[src/rtl/pacman_pkg.sv]
// Shared Pac-Man definitions: joystick/heading direction codes used by the
// motion block, the joystick front end and the maze ROM.
package pacman_pkg;

    typedef enum logic [2:0] {
        NONE  = 3'b000,
        UP    = 3'b001,
        DOWN  = 3'b010,
        RIGHT = 3'b011,
        LEFT  = 3'b100
    } dir_t;

    // Codes 101..111 are not directions; the joystick is treated as centred.
    function automatic dir_t sanitize_dir(input logic [2:0] code);
        return (code <= 3'b100) ? dir_t'(code) : NONE;
    endfunction

endpackage

[src/rtl/pacman_motion_if.sv]
// Joystick/maze-side signals of the motion block: direction in, wall query
// in, heading/position/step out.
interface pacman_motion_if;
    logic [2:0] DIR;
    logic       BLOCKED;
    logic [2:0] HEADING;
    logic [4:0] POS_X;
    logic [4:0] POS_Y;
    logic       STEP;

    modport master (
        output DIR, BLOCKED,
        input  HEADING, POS_X, POS_Y, STEP
    );

    modport slave (
        input  DIR, BLOCKED,
        output HEADING, POS_X, POS_Y, STEP
    );
endinterface

[src/rtl/dir_debounce.sv]
// Samples the joystick code on a periodic strobe and accepts a non-centred
// direction once it has been seen on DEBOUNCE_N consecutive strobes.
module dir_debounce
    import pacman_pkg::*;
#(
    parameter int SAMPLE_DIV = 2_000_000,
    parameter int DEBOUNCE_N = 3
) (
    input  logic       clk,
    input  logic       rst,
    input  logic [2:0] dir,
    output dir_t       accepted,
    output logic       load
);

    localparam int CW = (SAMPLE_DIV > 1) ? $clog2(SAMPLE_DIV) : 1;
    localparam int MW = $clog2(DEBOUNCE_N + 1);

    logic [CW-1:0] cnt_reg, cnt_next;
    dir_t          cand_reg, cand_next;
    logic [MW-1:0] match_reg, match_next;
    logic          strobe;
    dir_t          code;

    always_ff @(posedge clk or posedge rst) begin
        if (rst) begin
            cnt_reg   <= '0;
            cand_reg  <= NONE;
            match_reg <= '0;
        end else begin
            cnt_reg   <= cnt_next;
            cand_reg  <= cand_next;
            match_reg <= match_next;
        end
    end

    always_comb begin
        strobe     = (cnt_reg == CW'(SAMPLE_DIV - 1));
        cnt_next   = strobe ? '0 : cnt_reg + CW'(1);
        code       = sanitize_dir(dir);
        cand_next  = cand_reg;
        match_next = match_reg;
        if (strobe) begin
            if (code == cand_reg) begin
                if (match_reg != MW'(DEBOUNCE_N))
                    match_next = match_reg + MW'(1);
            end else begin
                cand_next  = code;
                match_next = MW'(1);
            end
        end
        // Load on the qualifying strobe itself so HEADING moves on the next cycle.
        accepted = cand_next;
        load     = strobe && (match_next == MW'(DEBOUNCE_N)) && (cand_next != NONE);
    end

endmodule

[src/rtl/pacman_motion.sv]
// Pac-Man tile motion: debounced joystick heading and a periodic one-tile
// step with maze wrap-around, suppressed when the maze reports a wall.
module pacman_motion
    import pacman_pkg::*;
#(
    parameter int SAMPLE_DIV = 2_000_000,
    parameter int DEBOUNCE_N = 3,
    parameter int STEP_DIV   = 10_000_000,
    parameter int GRID_W     = 28,
    parameter int GRID_H     = 31,
    parameter int START_X    = 13,
    parameter int START_Y    = 23
) (
    input  logic           CLK_100MHz,
    input  logic           RST,
    pacman_motion_if.slave bus
);

    localparam int SW = (STEP_DIV > 1) ? $clog2(STEP_DIV) : 1;

    logic [SW-1:0] step_cnt_reg, step_cnt_next;
    dir_t          heading_reg, heading_next;
    logic [4:0]    pos_x_reg, pos_x_next;
    logic [4:0]    pos_y_reg, pos_y_next;
    logic          step_tc;
    logic          move;
    dir_t          accepted;
    logic          load;

    dir_debounce #(
        .SAMPLE_DIV (SAMPLE_DIV),
        .DEBOUNCE_N (DEBOUNCE_N)
    ) u_debounce (
        .clk      (CLK_100MHz),
        .rst      (RST),
        .dir      (bus.DIR),
        .accepted (accepted),
        .load     (load)
    );

    always_ff @(posedge CLK_100MHz or posedge RST) begin
        if (RST) begin
            step_cnt_reg <= '0;
            heading_reg  <= NONE;
            pos_x_reg    <= 5'(START_X);
            pos_y_reg    <= 5'(START_Y);
        end else begin
            step_cnt_reg <= step_cnt_next;
            heading_reg  <= heading_next;
            pos_x_reg    <= pos_x_next;
            pos_y_reg    <= pos_y_next;
        end
    end

    always_comb begin
        step_tc       = (step_cnt_reg == SW'(STEP_DIV - 1));
        step_cnt_next = step_tc ? '0 : step_cnt_reg + SW'(1);
        // A heading accepted this cycle only affects later steps.
        heading_next  = load ? accepted : heading_reg;
        move          = step_tc && (heading_reg != NONE) && !bus.BLOCKED;
        pos_x_next    = pos_x_reg;
        pos_y_next    = pos_y_reg;
        if (move) begin
            case (heading_reg)
                UP:      pos_y_next = (pos_y_reg == 5'd0) ? 5'(GRID_H - 1) : pos_y_reg - 5'd1;
                DOWN:    pos_y_next = (pos_y_reg == 5'(GRID_H - 1)) ? 5'd0 : pos_y_reg + 5'd1;
                RIGHT:   pos_x_next = (pos_x_reg == 5'(GRID_W - 1)) ? 5'd0 : pos_x_reg + 5'd1;
                LEFT:    pos_x_next = (pos_x_reg == 5'd0) ? 5'(GRID_W - 1) : pos_x_reg - 5'd1;
                default: ;
            endcase
        end
    end

    assign bus.HEADING = heading_reg;
    assign bus.POS_X   = pos_x_reg;
    assign bus.POS_Y   = pos_y_reg;
    assign bus.STEP    = move;

endmodule

[src/flat_wrapper.sv]
// flat-port wrapper written by rule: the top's interface ports become plain ports
module pacman_motion_flat import pacman_pkg::*;
#(
    parameter int SAMPLE_DIV = 2_000_000,
    parameter int DEBOUNCE_N = 3,
    parameter int STEP_DIV   = 10_000_000,
    parameter int GRID_W     = 28,
    parameter int GRID_H     = 31,
    parameter int START_X    = 13,
    parameter int START_Y    = 23
)
  (CLK_100MHz, RST, bus_DIR, bus_BLOCKED, bus_HEADING, bus_POS_X, bus_POS_Y, bus_STEP);
  pacman_motion_if bus_i ();
  input  logic CLK_100MHz;
  input  logic RST;
  input wire logic [$bits(bus_i.DIR)-1:0] bus_DIR;
  input wire logic [$bits(bus_i.BLOCKED)-1:0] bus_BLOCKED;
  output wire logic [$bits(bus_i.HEADING)-1:0] bus_HEADING;
  output wire logic [$bits(bus_i.POS_X)-1:0] bus_POS_X;
  output wire logic [$bits(bus_i.POS_Y)-1:0] bus_POS_Y;
  output wire logic [$bits(bus_i.STEP)-1:0] bus_STEP;
  assign bus_i.DIR = bus_DIR;
  assign bus_i.BLOCKED = bus_BLOCKED;
  assign bus_HEADING = bus_i.HEADING;
  assign bus_POS_X = bus_i.POS_X;
  assign bus_POS_Y = bus_i.POS_Y;
  assign bus_STEP = bus_i.STEP;
  pacman_motion #(.SAMPLE_DIV(SAMPLE_DIV), .DEBOUNCE_N(DEBOUNCE_N), .STEP_DIV(STEP_DIV), .GRID_W(GRID_W), .GRID_H(GRID_H), .START_X(START_X), .START_Y(START_Y)) u_core (.CLK_100MHz(CLK_100MHz), .RST(RST), .bus(bus_i));
endmodule
[config.mk]
export PLATFORM = asap7
export DESIGN_NAME = pacman_motion_flat
export DESIGN_NICKNAME = d
export VERILOG_FILES = /design/src/rtl/pacman_pkg.sv /design/src/rtl/pacman_motion_if.sv /design/src/rtl/dir_debounce.sv /design/src/rtl/pacman_motion.sv /design/src/flat_wrapper.sv
export SDC_FILE = /design/constraint.sdc
export NUM_CORES = 1
export LEC_CHECK = 0
export BUFFER_PORTS_ARGS = -buffer_cell BUFx3_ASAP7_75t_R
export CAP_MARGIN = 0
export CORE_AREA = 1 1 10.4 10.6
export CORNER = BC
export CTS_CLUSTER_SIZE = 8
export DETAILED_ROUTE_END_ITERATION = 10
export DIE_AREA = 0 0 11.4 11.6
export PLACE_DENSITY = 0.91
export SETUP_SLACK_MARGIN = 15.0
export SLEW_MARGIN = 10
export SYNTH_ARGS = -nofsm -noshare
export SYNTH_HDL_FRONTEND = slang
export SYNTH_HIERARCHICAL = 1
export SYNTH_MINIMUM_KEEP_SIZE = 0
export SYNTH_SLANG_ARGS = --single-unit
[constraint.sdc]
# times in ps, capacitances in fF
create_clock -name CLK_100MHz -period 580 [get_ports CLK_100MHz]
set_input_delay 116 -clock CLK_100MHz [delete_from_list [all_inputs] [get_ports CLK_100MHz]]
set_output_delay 116 -clock CLK_100MHz [all_outputs]
set_load 2 [all_outputs]
==> results.json <==
{
  "clkSinkCount": 63,
  "worst_ir_drop_vdd_v": 0.00131,
  "synthCells": 380,
  "cts.repair_timing.setup_buffer_count": 0,
  "post-route-drc-count": 0,
  "fp.dieH_um": 11.6,
  "maxSlewHeadroom_pct": 50.6,
  "gp_congestion": 0.578,
  "synthToLayoutAreaGrowth_pct": 12.4,
  "dp_hpwl_um": 711,
  "timing.critical_path.cells": "OR5x1, NOR3x1, AND4x2, OA21x2, BUFx3",
  "wire_length_of_the_first_global_routing_pass_um": 1610,
  "synth_seq_cells": 63,
  "synth.yosys.seq_area_share_pct": 42.7,
  "finalSetupViolCount": 0,
  "clk_pin_slew_ps": 29,
  "cts_buffers": 9,
  "cp.depth": 5,
  "ratio_of_routed_vias_to_standard_cells": 7.20,
  "clkPwrFrac_pct": 51.8,
  "timing.fmax_ghz": 2.66,
  "cts_hold_buf": 0,
  "cts_max_level": 3,
  "layout.nets": 465,
  "setup.worst_path.start": "u_core/step_cnt_reg[0]",
  "max_stage_delay_ps": 59,
  "final_worst_slack_ps": 204,
  "pwr-share-seq_pct": 42.4,
  "detailedRoute.firstPassIterationCount": 5,
  "top_cells_by_count_synth": "DFFASRHQNx1_ASAP7_75t_R, INVx1_ASAP7_75t_R, NAND2x1_ASAP7_75t_R, OR3x1_ASAP7_75t_R",
  "layout_cell_share_with_drive_strength_beyond_1_pct": 30.4,
  "start_util_pct": 63.4,
  "rows": 35,
  "grt_start_max_net_pins": 38,
  "synth.most_common_cell": "DFFASRHQNx1_ASAP7_75t_R",
  "critPathSlowestCell": "DFFASRHQNx1_ASAP7_75t_R",
  "path_class": "reg -> out",
  "synth_warnings": 34,
  "worstSkewPairLatency_ps": 47,
  "pwr_density_cell_nw_per_um2": 3570,
  "finalClockSkew_ps": 5.92,
  "synth.top_cell.area_share_pct": 42.7,
  "post_synth_main_area_contributors": "DFFASRHQNx1_ASAP7_75t_R, XOR2x2_ASAP7_75t_R, OA21x2_ASAP7_75t_R",
  "port-buffer-count": 19,
  "antennaDiodeCount": 0,
  "floorplan.core_area_um2": 88.3,
  "cp-endpoint": "bus_STEP",
  "finalHoldViolCount": 0,
  "cts_tree": "done",
  "r2r-start": "u_core/u_debounce/cnt_reg[0]",
  "routed_wl_um": 955,
  "vias_in_the_first_global_route": 3545,
  "end_of_the_worst_register_to_register_path": "u_core/bus.HEADING[1]",
  "outcome": "finished, final reports clean",
  "critical_path.startpoint_type": "flop",
  "drv_slew": 0,
  "final_antenna_net_count": 0,
  "routed_wire_length_per_instance_um": 1.79,
  "cp_top_family": "simple AND/OR/NAND/NOR gates",
  "crit_required_ps": 464,
  "max-cap-violations": 0,
  "floorplan.die.width_um": 11.4,
  "synth_cell_types": 42,
  "drt_iter0_markers": 90,
  "leftover_overflow_at_the_end_of_global_routing": 0,
  "worst_max_slew_pin_slew_ps": 158,
  "number_of_flip_flops_in_the_largest_register": 24,
  "power.static_leakage_nw": 32.7,
  "worstPathMaxFanout": 7,
  "rr_worst_depth": 5,
  "clock_tree.root_cell": "BUFx2_ASAP7_75t_R",
  "setup_repair_after_global_routing_missed_its_margin": "false",
  "netSwitchingFraction_pct": 34.0,
  "synth_area_um2": 56.0,
  "detailedPlace.worstSlack_ps": 256,
  "comb_power_share_pct": 5.7,
  "netSwitchingPower_mw": 0.0762,
  "postSynth.topFlopCell": "DFFASRHQNx1_ASAP7_75t_R",
  "setup-tns-final_ps": 0,
  "die_area_um2": 132,
  "cp_num_buf_inv": 1,
  "ports": 20,
  "postCtsResizedCells": 0,
  "worst_case_register_to_register_setup_slack_ps": 329,
  "total_vias_in_the_final_route": 3844,
  "hold_removal_path_class": "reg -> reg",
  "finalCritPeriodShare_pct": 64.8,
  "timing.critical_path.to_type": "output port",
  "cellInternalPower_mw": 0.148,
  "async_flop_share_pct": 100,
  "grt_use_total_pct": 9.06,
  "synth.largest_area_cell": "DFFASRHQNx1_ASAP7_75t_R",
  "synth.avg_cell_area_um2": 0.147,
  "min_period_ps": 376,
  "arrival_time_reported_for_the_critical_path_endpoint_ps": 260,
  "clk_buf_depth": 2
}
area by class of cell:
class,instances,area [um2]
well taps,70,2.04
tie cells,63,2.76
clock buffers,11,1.12
multi-input cells,262,29.1
repair buffers,20,1.75
fillers,426,25.4
clock inverters,5,0.452
flip-flops and latches,63,23.9
inverters,40,1.75
layer usage:
| layer | routed length, um | track usage [%] | share of wire [%] |
|---|---|---|---|
| M2 | 328 | 19.4 | 34 |
| M3 | 530 | 20.1 | 55 |
| M4 | 77 | 2.01 | 8.1 |
| M5 | 18 | 2.55 | 1.9 |
| M6 | 0 | 0 | 0 |
| M7 | 0 | 0 | 0 |
layout by cell type, fill, tap and decap left out, types with 9 or more instances in the layout:
master / n
AND2x2_ASAP7_75t_R: 20
AND3x1_ASAP7_75t_R: 17
AND4x1_ASAP7_75t_R: 9
BUFx2_ASAP7_75t_R: 9
BUFx3_ASAP7_75t_R: 20
DFFASRHQNx1_ASAP7_75t_R: 63
INVx1_ASAP7_75t_R: 40
NAND2x1_ASAP7_75t_R: 21
NOR2x1_ASAP7_75t_R: 12
OA21x2_ASAP7_75t_R: 20
OAI21x1_ASAP7_75t_R: 13
OR2x2_ASAP7_75t_R: 14
OR3x1_ASAP7_75t_R: 21
OR4x1_ASAP7_75t_R: 20
OR5x1_ASAP7_75t_R: 10
TIEHIx1_ASAP7_75t_R: 63
XNOR2x2_ASAP7_75t_R: 9
XOR2x2_ASAP7_75t_R: 20
how the worst min path moves through the flow:
stage,start,to,slack (ps),depth (start not counted)
after global placement,u_core/step_cnt_reg[0],u_core/step_cnt_reg[0],42,0
after floorplan,u_core/step_cnt_reg[0],u_core/step_cnt_reg[0],40,0
after CTS,u_core/u_debounce/cnt_reg[0],u_core/u_debounce/cnt_reg[0],41,0
final,u_core/u_debounce/cnt_reg[0],u_core/u_debounce/cnt_reg[0],41,0
after detailed placement,u_core/u_debounce/cnt_reg[0],u_core/u_debounce/cnt_reg[0],43,0
after global routing,u_core/u_debounce/cnt_reg[0],u_core/u_debounce/cnt_reg[0],41,0
kinds of logic after synthesis:
logic type,after synthesis,share of synthesized area [%]
AND/OR/NAND/NOR,164,28.7
AO/OA/AOI/OAI,67,14.4
flip-flops,63,42.7
buffers and inverters,53,5.11
XOR/XNOR,31,8.93
other,2,0.156
metrics by stage:
step / hold slack [ps] / area (um2) / instances / power [mW] / utilization (%)
global placement: 41.7 / 61.3 / 518 / 0.111 / 69.5
floorplan: 40.1 / 58.6 / 441 / 0.108 / -
global route: 41.1 / 62.9 / 534 / 0.230 / 71.2
detailed placement: 43.1 / 61.3 / 518 / 0.111 / 69.5
finish: 41.0 / 62.9 / 534 / 0.224 / 71.2
CTS: 40.6 / 62.9 / 534 / 0.224 / 71.2
power groups by stage:
stage | combinational, mW | clock, mW | sequential [mW]
4_1_cts | 0.0126 | 0.117 | 0.0952
2_1_floorplan | 0.00977 | 0 | 0.0984
5_1_grt | 0.0137 | 0.121 | 0.0952
3_3_place_gp | 0.0125 | 0 | 0.0984
3_5_place_dp | 0.0126 | 0 | 0.0984
6_report | 0.0129 | 0.116 | 0.0952
worst reg2reg max path, delay by kind of cell, from the launching register on:
family	cells	stage delay (ps)
simple gates	4	157
flops	1	58
compound gates	1	24
No activity file was read; power rests on OpenSTA's default activity.
